File: config.mk
export PLATFORM = ihp-sg13g2
export DESIGN_NAME = divisor_seq
export DESIGN_NICKNAME = d
export VERILOG_FILES = /design/src/rtl/divisor_seq.sv
export SDC_FILE = /design/constraint.sdc
export NUM_CORES = 1
export LEC_CHECK = 0
export ABC_AREA = 0
export BUFFER_PORTS_ARGS = -buffer_cell sg13g2_buf_2
export CAP_MARGIN = 5
export CORE_UTILIZATION = 52
export CTS_CLUSTER_DIAMETER = 100
export DETAILED_ROUTE_END_ITERATION = 8
export GPL_ROUTABILITY_DRIVEN = 0
export GPL_TIMING_DRIVEN = 0
export PLACE_DENSITY = 0.75
export SYNTH_ARGS = -nofsm -noshare
export SYNTH_HDL_FRONTEND = slang
export SYNTH_SLANG_ARGS = --single-unit
File: constraint.sdc
create_clock -name clk -period 1.47 [get_ports clk]
set_input_delay 0.2205 -clock clk [delete_from_list [all_inputs] [get_ports clk]]
set_output_delay 0.2205 -clock clk [all_outputs]
set_load 0.02 [all_outputs]
File: src/rtl/divisor_seq.sv
// Sequential restoring divider: one quotient bit per CALC cycle, MSB first.
// A zero divisor completes in one cycle with Error set, Q all ones and R = A.
module divisor_seq #(
  parameter int WIDTH = 4
) (
  input  logic             clk,
  input  logic             rst_n,
  input  logic             start,
  input  logic [WIDTH-1:0] A,
  input  logic [WIDTH-1:0] B,
  output logic             busy,
  output logic             done,
  output logic [WIDTH-1:0] Q,
  output logic [WIDTH-1:0] R,
  output logic             Error
);

  localparam int CW = $clog2(WIDTH + 1);

  typedef enum logic [1:0] {IDLE, CALC, DONE} state_t;

  state_t           r_state;
  state_t           w_state_next;
  logic [WIDTH-1:0] r_dvd;
  logic [WIDTH-1:0] r_rem;
  logic [WIDTH-1:0] r_b;
  logic [CW-1:0]    r_cnt;
  logic [WIDTH-1:0] r_q;
  logic [WIDTH-1:0] r_r;
  logic             r_err;

  logic [WIDTH:0]   w_shift;
  logic [WIDTH:0]   w_diff;
  logic             w_borrow;
  logic             w_ge;
  logic [WIDTH-1:0] w_rem_next;
  logic [WIDTH-1:0] w_dvd_next;
  logic             w_last;

  // After a successful subtract the remainder is below B, so diff[WIDTH] is zero.
  always_comb begin
    w_shift               = {r_rem, r_dvd[WIDTH-1]};
    {w_borrow, w_diff}    = {1'b0, w_shift} - {2'b00, r_b};
    w_ge                  = ~w_borrow & ~w_diff[WIDTH];
    w_rem_next            = w_ge ? w_diff[WIDTH-1:0] : w_shift[WIDTH-1:0];
    w_dvd_next            = {r_dvd[WIDTH-2:0], w_ge};
    w_last                = (r_cnt == CW'(1));
  end

  always_ff @(posedge clk or negedge rst_n) begin
    if (!rst_n) r_state <= IDLE;
    else        r_state <= w_state_next;
  end

  always_comb begin
    w_state_next = r_state;
    busy         = 1'b0;
    done         = 1'b0;
    case (r_state)
      IDLE, DONE: begin
        done = (r_state == DONE);
        if (start)              w_state_next = (B == '0) ? DONE : CALC;
        else                    w_state_next = IDLE;
      end
      CALC: begin
        busy = 1'b1;
        if (w_last) w_state_next = DONE;
      end
      default: w_state_next = IDLE;
    endcase
  end

  always_ff @(posedge clk or negedge rst_n) begin
    if (!rst_n) begin
      r_dvd <= '0;
      r_rem <= '0;
      r_b   <= '0;
      r_cnt <= '0;
      r_q   <= '0;
      r_r   <= '0;
      r_err <= 1'b0;
    end else begin
      case (r_state)
        IDLE, DONE: begin
          if (start) begin
            if (B == '0) begin
              r_q   <= '1;
              r_r   <= A;
              r_err <= 1'b1;
            end else begin
              r_dvd <= A;
              r_b   <= B;
              r_rem <= '0;
              r_cnt <= CW'(WIDTH);
            end
          end
        end
        CALC: begin
          r_dvd <= w_dvd_next;
          r_rem <= w_rem_next;
          r_cnt <= r_cnt - CW'(1);
          // Visible results only move on the edge that enters DONE.
          if (w_last) begin
            r_q   <= w_dvd_next;
            r_r   <= w_rem_next;
            r_err <= 1'b0;
          end
        end
        default: ;
      endcase
    end
  end

  assign Q     = r_q;
  assign R     = r_r;
  assign Error = r_err;

endmodule
File: ihp-sg13g2_excerpts/config.mk
# From ihp-sg13g2/config.mk (excerpt)
# The design's config.mk overrides what is set with ?=.
export DONT_USE_CELLS += \
sg13g2_lgcp_1 \
sg13g2_sighold \
sg13g2_slgcp_1 \
sg13g2_dfrbp_2
export CORE_MARGIN ?= 17.5
export PLACE_DENSITY ?= 0.65
export MIN_ROUTING_LAYER    ?= Metal2
export MAX_ROUTING_LAYER    ?= Metal5
File: ihp-sg13g2_excerpts/tech.lef
# From ihp-sg13g2/lef/sg13g2_tech.lef (excerpt)
LAYER Metal2
  TYPE ROUTING ;
  DIRECTION VERTICAL ;
  PITCH 0.48 ;
  WIDTH 0.20 ;
END Metal2
LAYER Metal3
  TYPE ROUTING ;
  DIRECTION HORIZONTAL ;
  PITCH 0.42 ;
  WIDTH 0.20 ;
END Metal3
LAYER Metal4
  TYPE ROUTING ;
  DIRECTION VERTICAL ;
  PITCH 0.48 ;
  WIDTH 0.20 ;
END Metal4
LAYER Metal5
  TYPE ROUTING ;
  DIRECTION HORIZONTAL ;
  PITCH 0.42 ;
  WIDTH 0.20 ;
END Metal5
# From ihp-sg13g2/lef/sg13g2_stdcell.lef (excerpt)
SITE CoreSite
  CLASS CORE ;
  SIZE 0.48 BY 3.78 ;
END CoreSite
File: ihp-sg13g2_excerpts/setRC.tcl
# From ihp-sg13g2/setRC.tcl (excerpt)
# Resistance in kohm and capacitance in pF, per um of wire. Final timing uses extracted values instead.
set_layer_rc -layer Metal2 -resistance 2.53519E-03 -capacitance 1.69121E-04
set_layer_rc -layer Metal3 -resistance 1.54329E-03 -capacitance 1.82832E-04
set_layer_rc -layer Metal4 -resistance 6.31424E-04 -capacitance 1.66454E-04
set_layer_rc -layer Metal5 -resistance 6.84051E-04 -capacitance 8.57431E-05
set_wire_rc -signal -resistance 2.07259E-03 -capacitance 1.73072E-04
set_wire_rc -clock -resistance 2.48603E-03 -capacitance 1.44812E-04
File: ihp-sg13g2_excerpts/cells.lib
/* Excerpt of the cell library that the flow read, with its values unchanged. Cells: for some kinds
   of gate, the type with the most total area after synthesis of run 1. It also covers part of the
   worst setup path after layout of run 1. Delay tables are given for some arcs of that path, cut to
   the rows and columns near its slews and loads. Of an arc's conditions, only those that set its
   delay on the path are kept. Everything else is left out. */
/* ihp-sg13g2/lib/sg13g2_stdcell_typ_1p20V_25C.lib */
library (sg13g2_stdcell_typ_1p20V_25C) {
  delay_model : table_lookup;
  capacitive_load_unit (1,pf);
  leakage_power_unit : "1pW";
  time_unit : "1ns";
  voltage_unit : "1V";
  input_threshold_pct_fall : 50;
  input_threshold_pct_rise : 50;
  nom_temperature : 25;
  nom_voltage : 1.2;
  output_threshold_pct_fall : 50;
  output_threshold_pct_rise : 50;
  slew_lower_threshold_pct_fall : 20;
  slew_lower_threshold_pct_rise : 20;
  slew_upper_threshold_pct_fall : 80;
  slew_upper_threshold_pct_rise : 80;
  operating_conditions (sg13g2_stdcell_typ_1p20V_25C) {
    process : 1;
    temperature : 25;
    voltage : 1.2;
  }
  lu_table_template (TIMING_DELAY_7x7ds1) {
    variable_1 : input_net_transition;
    variable_2 : total_output_net_capacitance;
  }
  cell (sg13g2_buf_8) {
    area : 23.5872;
    pin (X) {
      direction : "output";
      function : "A";
      max_capacitance : 2.4;
      timing () {
        related_pin : "A";
        timing_sense : positive_unate;
        timing_type : combinational;
        cell_rise (TIMING_DELAY_7x7ds1) {
          index_1 ("0.0186, 0.0966, 0.174");
          index_2 ("0.001, 0.1872");
          values ( \
            "0.0558704, 0.128711", \
            "0.0936785, 0.167695", \
            "0.118276, 0.194256" \
          );
        }
      }
    }
    pin (A) {
      direction : "input";
      capacitance : 0.00856578;
    }
  }
  cell (sg13g2_dfrbpq_1) {
    area : 48.9888;
    cell_leakage_power : 510.516;
    pin (Q) {
      direction : "output";
      function : "IQ";
      max_capacitance : 0.3;
      timing () {
        related_pin : "CLK";
        timing_sense : non_unate;
        timing_type : rising_edge;
        cell_rise (TIMING_DELAY_7x7ds1) {
          index_1 ("0.0186, 0.0966");
          index_2 ("0.001, 0.0234");
          values ( \
            "0.156312, 0.221556", \
            "0.193883, 0.259702" \
          );
        }
      }
    }
    pin (CLK) {
      direction : "input";
      capacitance : 0.00276968;
    }
    pin (D) {
      direction : "input";
      capacitance : 0.00141962;
    }
    pin (RESET_B) {
      direction : "input";
      capacitance : 0.00508666;
    }
    ff (IQ,IQN) {
      clear : "RESET_B'";
      clocked_on : "CLK";
      next_state : "D";
    }
  }
  cell (sg13g2_mux2_2) {
    area : 19.9584;
    pin (X) {
      direction : "output";
      function : "(!S*A0)+(S*A1)";
      max_capacitance : 0.6;
      timing () {
        related_pin : "S";
        timing_sense : negative_unate;
        timing_type : combinational;
        when : "(A0 * !A1)";
        cell_fall (TIMING_DELAY_7x7ds1) {
          index_1 ("0.0186, 0.0966, 0.174");
          index_2 ("0.001, 0.0468");
          values ( \
            "0.15996, 0.238554", \
            "0.193317, 0.272163", \
            "0.214624, 0.293276" \
          );
        }
      }
    }
    pin (A0) {
      direction : "input";
      capacitance : 0.00277208;
    }
    pin (A1) {
      direction : "input";
      capacitance : 0.00287527;
    }
    pin (S) {
      direction : "input";
      capacitance : 0.00504218;
    }
  }
  cell (sg13g2_nand2_1) {
    area : 7.2576;
    cell_leakage_power : 81.2456;
    pin (Y) {
      direction : "output";
      function : "!(A*B)";
      max_capacitance : 0.3;
    }
    pin (A) {
      direction : "input";
      capacitance : 0.00288593;
    }
    pin (B) {
      direction : "input";
      capacitance : 0.00297812;
    }
  }
  cell (sg13g2_nor2b_1) {
    area : 9.072;
    pin (Y) {
      direction : "output";
      function : "!(A+!B_N)";
      max_capacitance : 0.3;
      timing () {
        related_pin : "A";
        timing_sense : negative_unate;
        timing_type : combinational;
        cell_fall (TIMING_DELAY_7x7ds1) {
          index_1 ("0.0186, 0.0966, 0.174");
          index_2 ("0.001, 0.0234, 0.039");
          values ( \
            "0.0218649, 0.0737125, 0.108211", \
            "0.0430792, 0.119788, 0.157283", \
            "0.0544813, 0.15415, 0.198173" \
          );
        }
      }
    }
    pin (A) {
      direction : "input";
      capacitance : 0.00292348;
    }
    pin (B_N) {
      direction : "input";
      capacitance : 0.00226593;
    }
  }
  cell (sg13g2_o21ai_1) {
    area : 9.072;
    cell_leakage_power : 126.64;
    pin (Y) {
      direction : "output";
      function : "!((A1+A2)*B1)";
      max_capacitance : 0.3;
    }
    pin (A1) {
      direction : "input";
      capacitance : 0.00337155;
    }
    pin (A2) {
      direction : "input";
      capacitance : 0.0033406;
    }
    pin (B1) {
      direction : "input";
      capacitance : 0.00320963;
    }
  }
  cell (sg13g2_or4_1) {
    area : 14.5152;
    pin (X) {
      direction : "output";
      function : "(A+B+C+D)";
      max_capacitance : 0.3;
      timing () {
        related_pin : "C";
        timing_sense : positive_unate;
        timing_type : combinational;
        cell_fall (TIMING_DELAY_7x7ds1) {
          index_1 ("0.0186, 0.0966");
          index_2 ("0.001, 0.0234");
          values ( \
            "0.166238, 0.252877", \
            "0.191865, 0.279143" \
          );
        }
      }
    }
    pin (A) {
      direction : "input";
      capacitance : 0.00258785;
    }
    pin (B) {
      direction : "input";
      capacitance : 0.00249715;
    }
    pin (C) {
      direction : "input";
      capacitance : 0.00246439;
    }
    pin (D) {
      direction : "input";
      capacitance : 0.00238229;
    }
  }
}
* Yosys cells after proc, flatten, opt, wreduce, memory -nomap -nowiden
Index checks and enable logic that the tools add are counted.
Cells by class: add/subtract/negate cells 2, $mul 0, divide/modulo/power cells 0, magnitude comparators 0, equality and inequality tests 7, shift-type cells 0, multiplexer cells 28, bitwise gates (word level) 4, reductions and logical operators 7
Operators by type and width (count):
- $mux W4 | 11
- $pmux W4 S2 | 4
- $ne A2 B2 Y1 const B | 4
- $mux W2 | 3
- $mux W3 | 2
- $pmux W3 S2 | 1
- $reduce_and A3 Y1 | 2
- $sub A5 B4 Y6 | 1
- $mux W1 | 5
- $logic_not A4 Y1 | 1
- $pmux W2 S2 | 1
- $reduce_and A4 Y1 | 1
- $eq A3 B1 Y1 const B | 1
- $not A1 Y1 | 3
- $sub A3 B1 Y3 const B | 1
- $eq A2 B1 Y1 const B | 1
- $eq A2 B2 Y1 const B | 1
- $logic_not A2 Y1 | 1
- $pmux W1 S2 | 1
- $reduce_bool A2 Y1 | 1
- $reduce_or A2 Y1 | 1
- $and A1 B1 Y1 | 1
Word-level totals: flip-flop bits (word level) 26, bits in latches 0, bits in writable memories 0, memory bits (read-only) 0, input port bits 11, output and inout port bits 11, word-level logic and storage cells 56, memories 0

* Longest topological paths before layout
Gate-level depths: netlist of run 1.
depth in word-level cells 6, mapped depth 7

* Worst setup path before layout of run 1
Ideal clock, no wire load.
kind reg2reg, start register r_rem[1], end register r_r[0], in the netlist R[0], setup time 0.122 ns, arrival time 1.059 ns, setup slack 0.289 ns, cell stages (with the launch flop) 7, clock period less this slack 1.181 ns, cells stage by stage dfrbpq_1 > nor2b_1 > nor3_2 > a221oi_1 > mux2_2 > or4_1 > nand4_1
Between the ends: word-level cells in the longest chain between the ends 6
RTL lines:
- start, declared | RTL line 25 | logic [WIDTH-1:0] r_rem;
- start signal, assigned | RTL line 100 | r_rem <= w_rem_next;
- $sub A5 B4 Y6 * | RTL line 43 | {w_borrow, w_diff} = {1'b0, w_shift} - {2'b00, r_b};
- $not A1 Y1 | RTL line 44 | w_ge = ~w_borrow & ~w_diff[WIDTH];
- $and A1 B1 Y1 * | RTL line 44
- $mux W4 * | RTL line 45 | w_rem_next = w_ge ? w_diff[WIDTH-1:0] : w_shift[WIDTH-1:0];
- $mux W4 * | RTL line 103 | if (w_last) begin
- $pmux W4 S2 * | RTL line 83 | case (r_state)
- end signal, assigned | RTL line 105 | r_r <= w_rem_next;
- end, declared | RTL line 29 | logic [WIDTH-1:0] r_r;
Mark *: on every way between the ends. The rest lies on a longest branch, timed or not. The select of a mux whose other input is x is not followed. A chain may end at the register's enable or synchronous reset.

* Worst setup path in the final report of run 1
start register r_rem[0], end register r_r[0], in the netlist R[0]
Same word-level chain as after synthesis.

* Cells and area after synthesis of run 1, for the excerpt's cell types
Instances and area:
- dfrbpq_1 | count 26, total area 1273.7 um^2
- nand2_1 | count 17, total area 123.4 um^2
- o21ai_1 | count 13, total area 117.9 um^2
- nor2b_1 | count 5, total area 45.4 um^2
- mux2_2 | count 2, total area 39.9 um^2
- buf_8 | count 1, total area 23.6 um^2
- or4_1 | count 1, total area 14.5 um^2
- other types (26) | count 99, total area 999.4 um^2
- total | count 164, total area 2637.8 um^2

* Worst setup path after layout of run 1, arc by arc
Extracted parasitics: loads include the wires, and delays are computed at the effective capacitance, not at the whole load.
Launch: kind reg2reg, launch clock arrival 0.1954 ns
Arc by arc:
- dfrbpq_1 | timing arc CLK to Q, transitions rise to rise, wire delay to the input 0.0000 ns, slew at the input 0.0518 ns, fanout 2, load 0.0130 pF, arc delay 0.2074 ns, output arrival 0.4028 ns
- buf_8 | timing arc A to X, transitions rise to rise, wire delay to the input 0.0002 ns, slew at the input 0.0618 ns, fanout 3, load 0.0130 pF, arc delay 0.0815 ns, output arrival 0.4844 ns
- buf_2 | timing arc A to X, transitions rise to rise, wire delay to the input 0.0002 ns, slew at the input 0.0220 ns, fanout 8, load 0.0339 pF, arc delay 0.1080 ns, output arrival 0.5926 ns
- nor2b_1 | timing arc A to Y, transitions rise to fall, wire delay to the input 0.0004 ns, slew at the input 0.0780 ns, fanout 2, load 0.0064 pF, arc delay 0.0550 ns, output arrival 0.6480 ns
- or2_1 | timing arc B to X, transitions fall to fall, wire delay to the input 0.0000 ns, slew at the input 0.0369 ns, fanout 1, load 0.0043 pF, arc delay 0.1029 ns, output arrival 0.7509 ns
- a221oi_1 | timing arc B2 to Y, transitions fall to rise, wire delay to the input 0.0000 ns, slew at the input 0.0313 ns, fanout 1, load 0.0036 pF, arc delay 0.1348 ns, output arrival 0.8857 ns
- buf_2 | timing arc A to X, transitions rise to rise, wire delay to the input 0.0000 ns, slew at the input 0.1130 ns, fanout 2, load 0.0136 pF, arc delay 0.1182 ns, output arrival 1.0039 ns
- mux2_2 | timing arc S to X, transitions rise to fall, wire delay to the input 0.0003 ns, slew at the input 0.0414 ns, fanout 3, load 0.0133 pF, arc delay 0.1908 ns, output arrival 1.1950 ns
- or4_1 | timing arc C to X, transitions fall to fall, wire delay to the input 0.0001 ns, slew at the input 0.0507 ns, fanout 1, load 0.0034 pF, arc delay 0.1859 ns, output arrival 1.3810 ns
- nand4_1 | timing arc C to Y, transitions fall to rise, wire delay to the input 0.0000 ns, slew at the input 0.0429 ns, fanout 1, load 0.0024 pF, arc delay 0.0473 ns, output arrival 1.4283 ns
At the end point: arrival time 1.4284 ns, data required time 1.5487 ns, setup slack 0.1204 ns

==> results of run 1 <==
## layout make-up
type,instances,area (um^2)
sequential,26,1274
timing repair buffer,35,295.7
clock inverter,2,10.89
clock buffer,5,72.58
buffer,6,78.02
inverter,19,103.4
multi-input combinational,113,1183
fill,249,1784
## final timing paths
kind	from	slack (ns)	to	cells past startpoint
max	r_rem[0]	0.12	R[0]	9
min in group asynchronous	rst_n	0.37	R[2]	2
min reg2reg	Error	0.30	Error	2
min	B[3]	0.19	r_b[3]	3
max reg2reg	r_rem[0]	0.12	R[0]	9
max in group asynchronous	rst_n	0.78	r_cnt[2]	3
## power groups by stage
stage | Combinational [W] | Sequential [W] | Clock [W]
detailed placement | 0.00133 | 0.00159 | 0
global route | 0.00152 | 0.00160 | 0.000315
floorplan | 0.000924 | 0.00161 | 0
global placement | 0.00125 | 0.00158 | 0
finish | 0.00137 | 0.00158 | 0.000284
CTS | 0.00134 | 0.00158 | 0.000290
## timing repair
item	4_1_cts	5_1_grt
setup buffers	0	4
gates resized for setup	0	1
pin swaps	1	2
setup endpoints to repair	1	3
endpoints found under the hold margin	0	0
## routing by layer
metal / routed length [um] / vias to the layer above / GRT usage
Metal5: 0 / - / 0
Metal4: 262 / 0 / 0.002616
Metal3: 2113 / 48 / 0.09957
Metal2: 2493 / 568 / 0.1556
Metal1: - / 670 / -
## cell families after synthesis
group	share of synthesized area
muxes	0.03577
AOI/OAI and AO/OA	0.1416
DFF	0.4829
and+or+nand+nor	0.2380
buffers and inverters	0.06879
xor gates and xnor gates	0.03302
## synthesized netlist by cell type, drive strengths merged, types with 3 or more instances
cell    instances  area share
nor2            8       0.023
nand2b          5       0.021
nand3           7       0.024
nor3            6       0.023
inv            19       0.039
nor4            3       0.017
buf             6       0.030
a22oi          10       0.041
dfrbpq         26        0.48
nand4           7       0.029
xnor2           5       0.028
nand2          17       0.047
a21o            5       0.024
o21ai          13       0.045
mux2            5       0.036
nor2b           8       0.032
a21oi           6       0.021
## flip-flops by register name (all words and copies together) (netlist names)
| name | flops |
|---|---|
| Q | 4 |
| R | 4 |
| r_b | 4 |
| r_dvd | 4 |
| r_rem | 4 |
| r_cnt | 3 |
| r_state | 2 |
| Error | 1 |
## stage by stage
stage / total power, W / cells
floorplan: 0.002533 / 164
global placement: 0.002830 / 185
detailed placement: 0.002921 / 195
CTS: 0.003205 / 202
global route: 0.003438 / 206
finish: 0.003231 / 206
## worst max-delay path, stage by stage (launching register included)
cell and delay [ns]:
dfrbpq_1 0.21, buf_8 0.08, buf_2 0.11, nor2b_1 0.05, or2_1 0.10, a221oi_1 0.13
buf_2 0.12, mux2_2 0.19, or4_1 0.19, nand4_1 0.05
==> impl_metrics.yaml, run 1 <==
sta:
  max_slew_margin: 0.9037
  fin_worst_skew_ns: 0.005830
  layout_setup_ws_ns: 0.1203
  post-route-period-util: 0.9181
  drv_fanout: 0
  tns_ns: 0
  hold-worst-slack_ns: 0.1906
  fin_crit_ns: 1.350
  slew_violations: 0
  setup_viol: 0
  fmax_mhz: 740.9
  rsz0062_at_grt: "false"
  worst_pin_slew_ns: 0.2415
  hold_violations: 0
placement:
  post_dp_cell_area_mm2: 0.002901
  portBuffers: 21
  dp_hpwl_mm: 3.907
  preCtsSetupSlack_ns: 0.01456
synth:
  syn_area_mm2: 0.002638
  syn_nets: 175
  yosys_most_used_dff: "dfrbpq_1"
  yosys_warnings: 1
  synth_cells: 164
  syn_area_per_cell_um2: 16.09
  seq_area_frac_synth: 0.4829
  synth_cell_types: 33
  synth_seq_cells: 26
power_and_ir_drop:
  p_int_w: 0.002162
  p_sw_frac: 0.3309
  power_density_mw_per_mm2: 1071
  switching_power_w: 0.001069
  leakage_nw: 127.1
  clockPowerShare: 0.088
  ir_worst_vdd_mv: 7.860
  p_seq_frac: 0.488
  p_comb_frac: 0.424
setup_path:
  critPathMaxFanout: 8
  crit_path_end_kind: "register"
  critPathLaunchType: "register"
  worstPathArrival_ns: 1.43
  required_ns: 1.55
  path_class: "reg -> reg"
grt:
  antenna_found_initial: 0
  grt_pass1_wl_mm: 7.646
  grt_overflow: 0
  track_usage: 0.06272
  grt_max_degree: 9
  grt_pass1_vias: 1291
die:
  rows: 18
  num_tap_cells: 0
  die_h_um: 106.2
  die_area_mm2: 0.01128
  num_io_pins: 22
  core_mm2: 0.004801
  die_w_um: 106.2
  start_util: 0.5495
layout:
  stdcell_area_mm2: 0.003017
  layout_common_cells: "dfrbpq_1, buf_2, inv_1, nand2_1"
  drive_above_1_share: 0.2087
  nNetsFinal: 217
  area_delta_synth_final_pct: 14.37
  antenna_cells: 0
  mostFrequentLayoutCell: "dfrbpq_1"
  utilization: 0.6285
clocking:
  h-tree-depth: 2
  cts_made_buffers: 5
  clockRootBuffer: "buf_4"
  worstSkewPairLatency_ns: 0.20
  tritoncts: "built"
  cts_hold_buf: 0
  numClockSinks: 26
  path_clk_slew_ns: 0.05
  cts_buffer_depth: 2
drt:
  ant_nets: 0
  drc: 0
  post_drt_wl_per_cell_um: 23.64
  post_drt_via_cell_ratio: 6.243
  first_iter_violations: 114
  totalWireLength_mm: 4.869
  drt_first_pass_iters: 4
  vias: 1286
outcome:
  status: "completed"
job:
  cap_viol_max_count: 0
min_path:
  worstHoldPathType: "in -> reg"
(Power assumes the default switching activity.)
==> inputs of run 2 (changes only) <==
--- a/config.mk
+++ b/config.mk
@@ -8,12 +8,13 @@
 export ABC_AREA = 0
 export BUFFER_PORTS_ARGS = -buffer_cell sg13g2_buf_2
 export CAP_MARGIN = 5
-export CORE_UTILIZATION = 52
+export CORE_UTILIZATION = 24
+export CTS_BUF_LIST = sg13g2_buf_8
 export CTS_CLUSTER_DIAMETER = 100
 export DETAILED_ROUTE_END_ITERATION = 8
 export GPL_ROUTABILITY_DRIVEN = 0
 export GPL_TIMING_DRIVEN = 0
-export PLACE_DENSITY = 0.75
+export HOLD_SLACK_MARGIN = 0.05
 export SYNTH_ARGS = -nofsm -noshare
 export SYNTH_HDL_FRONTEND = slang
 export SYNTH_SLANG_ARGS = --single-unit
==> impl_metrics.yaml, run 2 (synthesis gave the netlist of run 1 again) <==
setup_path:
  r2r_setup_slack_ns: 0.07
  critPathMaxFanout: 8
  max_stage_delay_ns: 0.24
  slowest_stage: "mux2_2"
  crit_path_end_kind: "register"
  required_ns: 1.49
  critPathLaunchType: "register"
  worstPathArrival_ns: 1.42
  reg2regPathDepth: 8
  r2r_end: "R[0]"
  path_class: "reg -> reg"
  crit_buf_inv: 2
  r2r-start: "r_rem[0]"
  cp_top_family: "simple AND/OR/NAND/NOR gates"
  cp_num_cells: 8
  path_cells: "buf_8, buf_1, nor2b_1, or2_1, a221oi_1, mux2_2, or4_1, nand4_1"
drt:
  post_drt_wl_per_cell_um: 24.38
  drt_first_pass_iters: 4
  totalWireLength_mm: 4.997
  post_drt_via_cell_ratio: 6.317
  ant_nets: 0
  vias: 1295
  first_iter_violations: 70
  drc: 0
clocking:
  cts_made_buffers: 5
  cts_buffer_depth: 2
  cts_hold_buf: 0
  numClockSinks: 26
  tritoncts: "built"
  clockRootBuffer: "buf_8"
  worstSkewPairLatency_ns: 0.14
  h-tree-depth: 2
  path_clk_slew_ns: 0.03
min_path:
  whs_endpoint: "r_b[3]"
  hp-start: "B[3]"
  min_path_cells: 3
  worstHoldPathType: "in -> reg"
power_and_ir_drop:
  ir_worst_vdd_mv: 12.45
  power_density_mw_per_mm2: 1100
  leakage_nw: 486.7
grt:
  antenna_found_initial: 0
  grt_pass1_vias: 1288
  grt_pass1_wl_mm: 7.920
  grt_overflow: 0
  grt_max_degree: 9
  track_usage: 0.03610
sta:
  worst_pin_slew_ns: 0.2548
  fmax_mhz: 714.1
  hold-worst-slack_ns: 0.2494
  rsz0062_at_grt: "false"
  layout_setup_ws_ns: 0.06971
  hold_violations: 0
  fin_crit_ns: 1.400
  post-route-period-util: 0.9526
  drv_fanout: 0
  slew_violations: 0
  fin_worst_skew_ns: 0.002169
  setup_viol: 0
  max_slew_margin: 0.8984
die:
  num_tap_cells: 0
  die_w_um: 139.8
  rows: 27
  die_area_mm2: 0.01956
  core_mm2: 0.01063
  start_util: 0.2482
  die_h_um: 139.8
  num_io_pins: 22
layout:
  layout_common_cells: "dfrbpq_1, buf_2, inv_1, nand2_1, buf_1"
  fillerInstances: 719
  nNetsFinal: 216
  area_delta_synth_final_pct: 15.68
  mostFrequentLayoutCell: "dfrbpq_1"
  ff_latch_area_mm2: 0.001274
  antenna_cells: 0
  drive_above_1_share: 0.2000
  multi_input_area_mm2: 0.001183
placement:
  portBuffers: 21
  dp_hpwl_mm: 4.073
  preCtsSetupSlack_ns: -0.01648
job:
  cap_viol_max_count: 0
outcome:
  status: "completed"
## run 2: stage by stage
stage	area [um^2]	power (W)	TNS (ns)	util	std cells
final	3052	0.003356	0	0.2871	205
after global routing	3052	0.003576	0	0.2871	205
after CTS	3030	0.003356	0	0.2850	202
after detailed placement	2901	0.002925	-0.01648	0.2729	195
after global placement	2829	0.002860	0	0.2661	185
after floorplan	2638	0.002533	0	-	164
## run 2: worst register-to-register path: cells and delay by family (launching register included)
family / cells / stage delay (ns)
AOI/OAI and AO/OA: 1 / 0.19
buffers and inverters: 2 / 0.23
DFF: 1 / 0.20
muxes: 1 / 0.24
and+or+nand+nor: 4 / 0.42
## run 2: how the worst max path moves through the flow
stage / start / to / slack [ns]
6_report: r_rem[0] / R[0] / 0.07
5_1_grt: r_rem[0] / R[0] / 0.007
4_1_cts: r_rem[0] / R[0] / 0.02
3_5_place_dp: B[2] / r_rem[3] / -0.02
3_3_place_gp: r_rem[1] / R[0] / 0.14
2_1_floorplan: r_rem[1] / R[0] / 0.29
## run 2: per-layer routing
| metal | track usage | routed length [um] |
|---|---|---|
| Metal2 | 0.08371 | 2433 |
| Metal3 | 0.06291 | 2378 |
| Metal4 | 0 | 186 |
| Metal5 | 0 | 0 |
## run 2: layout make-up
class,instances,area share
Multi-Input combinational cell,113,0.3876
Timing Repair Buffer,34,0.09334
Clock buffer,5,0.03864
Buffer,6,0.02556
Sequential cell,26,0.4174
Inverter,19,0.03389
Clock inverter,2,0.003567
## run 2: repair_timing
action | CTS | global route
setup buffers | 0 | 3
hold endpoints to repair | 0 | 0
gates resized for setup | 0 | 0
setup endpoints to repair | 0 | 4
## run 2: report_power, final
group	total [W]	internal [W]	switching, W
clock	0.000428	0.000255	0.000172
sequential	0.00158	0.00141	0.000170
combinational	0.00135	0.000608	0.000738
total	0.00336	0.00228	0.00108
==> inputs of run 3 (changes only) <==
--- a/config.mk
+++ b/config.mk
@@ -5,7 +5,7 @@
 export SDC_FILE = /design/constraint.sdc
 export NUM_CORES = 1
 export LEC_CHECK = 0
-export ABC_AREA = 0
+export ABC_AREA = 1
 export BUFFER_PORTS_ARGS = -buffer_cell sg13g2_buf_2
 export CAP_MARGIN = 5
 export CORE_UTILIZATION = 24
==> impl_metrics.yaml, run 3 <==
sta:
  fmax_mhz: 777.9
  fin_crit_ns: 1.286
  hold-worst-slack_ns: 0.2539
  fin_worst_skew_ns: 0.001663
  drv_fanout: 0
  setup_viol: 0
  hold_violations: 0
  rsz0062_at_grt: "false"
  slew_violations: 0
  worst_pin_slew_ns: 0.2264
  max_slew_margin: 0.9097
  post-route-period-util: 0.8745
  tns_ns: 0
clocking:
  worstSkewPairLatency_ns: 0.14
  tritoncts: "built"
  path_clk_slew_ns: 0.03
  cts_hold_buf: 0
  cts_buffer_depth: 2
  numClockSinks: 26
  clockRootBuffer: "buf_8"
  cts_setup_buffers: 0
  ctsResizeCount: 0
  cts_made_buffers: 5
  h-tree-depth: 2
setup_path:
  path_cells: "inv_1, nor2_1, nand2_1, o21ai_1, nand2_1, buf_1, nor2_1, nand3_1, nor2b_1"
  critPathMaxFanout: 8
  required_ns: 1.50
  r2r_end: "R[1]"
  reg2regPathDepth: 9
  critPathLaunchType: "register"
  r2r_setup_slack_ns: 0.18
  crit_path_end_kind: "register"
  critPathLaunch: "r_state[0]"
  worstPathArrival_ns: 1.32
  r2r-start: "r_state[0]"
  max_stage_delay_ns: 0.19
  path_class: "reg -> reg"
  slowest_stage: "dfrbpq_1"
power_and_ir_drop:
  p_seq_frac: 0.502
  fin_total_pwr_w: 0.003052
  ir_worst_vdd_mv: 9.958
  switching_power_w: 0.0009699
  leakage_nw: 419.7
  p_int_w: 0.002081
  clockPowerShare: 0.140
  power_density_mw_per_mm2: 1136
  p_comb_frac: 0.358
  p_sw_frac: 0.3178
die:
  num_tap_cells: 0
  core_mm2: 0.009208
  rows: 25
  die_h_um: 133.1
  start_util: 0.2506
  die_area_mm2: 0.01771
  die_w_um: 133.1
  num_io_pins: 22
drt:
  ant_nets: 0
  first_iter_violations: 62
  drc: 0
  vias: 1046
  drt_first_pass_iters: 4
  post_drt_via_cell_ratio: 5.716
  post_drt_wl_per_cell_um: 23.79
  totalWireLength_mm: 4.354
synth:
  syn_nets: 158
  synth_cells: 147
  synth_top_area_frac: 0.5520
  yosys_warnings: 1
  synth.area.top_cells: "dfrbpq_1, nand2_1, o21ai_1"
  yosysMostFrequentCell: "dfrbpq_1"
  synth_cell_types: 19
  seq_area_frac_synth: 0.5520
  syn_area_per_cell_um2: 15.70
  synth_top_area_cell: "dfrbpq_1"
  synth_seq_cells: 26
  synthTopCellsByCount: "dfrbpq_1, nand2_1, inv_1"
  yosys_most_used_dff: "dfrbpq_1"
  syn_area_mm2: 0.002308
min_path:
  worstHoldPathType: "in -> reg"
  min_path_cells: 3
  hp-start: "B[1]"
  whs_endpoint: "r_b[1]"
layout:
  area_delta_synth_final_pct: 16.35
  mostFrequentLayoutCell: "dfrbpq_1"
  antenna_cells: 0
  nNetsFinal: 194
  drive_above_1_share: 0.2022
  utilization: 0.2916
  layout_common_cells: "dfrbpq_1, inv_1, nand2_1, buf_2, o21ai_1"
grt:
  use_metal4: 0
  antenna_found_initial: 0
  track_usage: 0.03698
  grt_pass1_wl_mm: 7.041
  top_usage_layer: "Metal2"
  grt_max_degree: 9
  gr-usage-metal3: 0.06035
  grt_overflow: 0
  grt_pass1_vias: 1093
  use_metal2: 0.09115
job:
  cap_viol_max_count: 0
outcome:
  status: "completed"
placement:
  dp_hpwl_mm: 3.447
  portBuffers: 21
## run 3: cell count changes in the layout (fill, tap and decap cells not counted), sizes merged, moves of 4 or more
cell,delta
nand2,+9
buf,-9
a21o,-5
nor2,+7
nand4,-7
inv,+4
nor3,-5
mux2,-5
## run 3: logic make-up after synthesis
| group | share of synthesized area |
|---|---|
| flip-flops | 0.5520 |
| AND/OR/NAND/NOR | 0.2312 |
| XOR/XNOR | 0.04403 |
| buffers and inverters | 0.06447 |
| AO/OA/AOI/OAI | 0.1084 |
## run 3: worst max path at each step
| stage | depth (start not counted) | slack [ns] | to |
|---|---|---|---|
| 2_1_floorplan | 12 | 0.37 | R[1] |
| 3_3_place_gp | 8 | 0.18 | R[1] |
| 3_5_place_dp | 8 | 0.18 | r_dvd[1] |
| 4_1_cts | 12 | 0.15 | R[2] |
| 5_1_grt | 9 | 0.04 | R[1] |
| 6_report | 9 | 0.18 | R[1] |
## run 3: critical path, delay by kind of cell (launching register included)
kind,cells,cell delay (ns)
DFF,1,0.19
and+or+nand+nor,6,0.67
AOI/OAI and AO/OA,1,0.06
buffers and inverters,2,0.24
## run 3: layout make-up
class                           instances  area (um^2)
Clock buffer                            5        117.9
Multi-Input combinational cell         96        885.4
Inverter                               23        134.3
Fill cell                             624         6523
Clock inverter                          2        10.89
Buffer                                  2        14.52
Timing Repair Buffer                   29        248.6
Sequential cell                        26         1274
## run 3: power by group through the flow
stage          logic (W)  clock network, W  registers [W]
5_1_grt          0.00125          0.000471        0.00156
3_5_place_dp     0.00110                 0        0.00155
3_3_place_gp     0.00106                 0        0.00154
4_1_cts          0.00111          0.000440        0.00154
2_1_floorplan   0.000721                 0        0.00157
6_report         0.00109          0.000427        0.00153
## run 3: through the flow
step           cell area (um^2)  setup WS [ns]  cells
5_1_grt                    2685        0.03698    183
3_5_place_dp               2556         0.1822    176
2_1_floorplan              2308         0.3718    147
3_3_place_gp               2498         0.1791    168
4_1_cts                    2685         0.1522    183
6_report                   2685         0.1845    183
## run 3: metal layers
metal / share of wire / wire, um
Metal5: 0 / 0
Metal4: 0.021 / 92
Metal3: 0.46 / 2005
Metal2: 0.52 / 2256
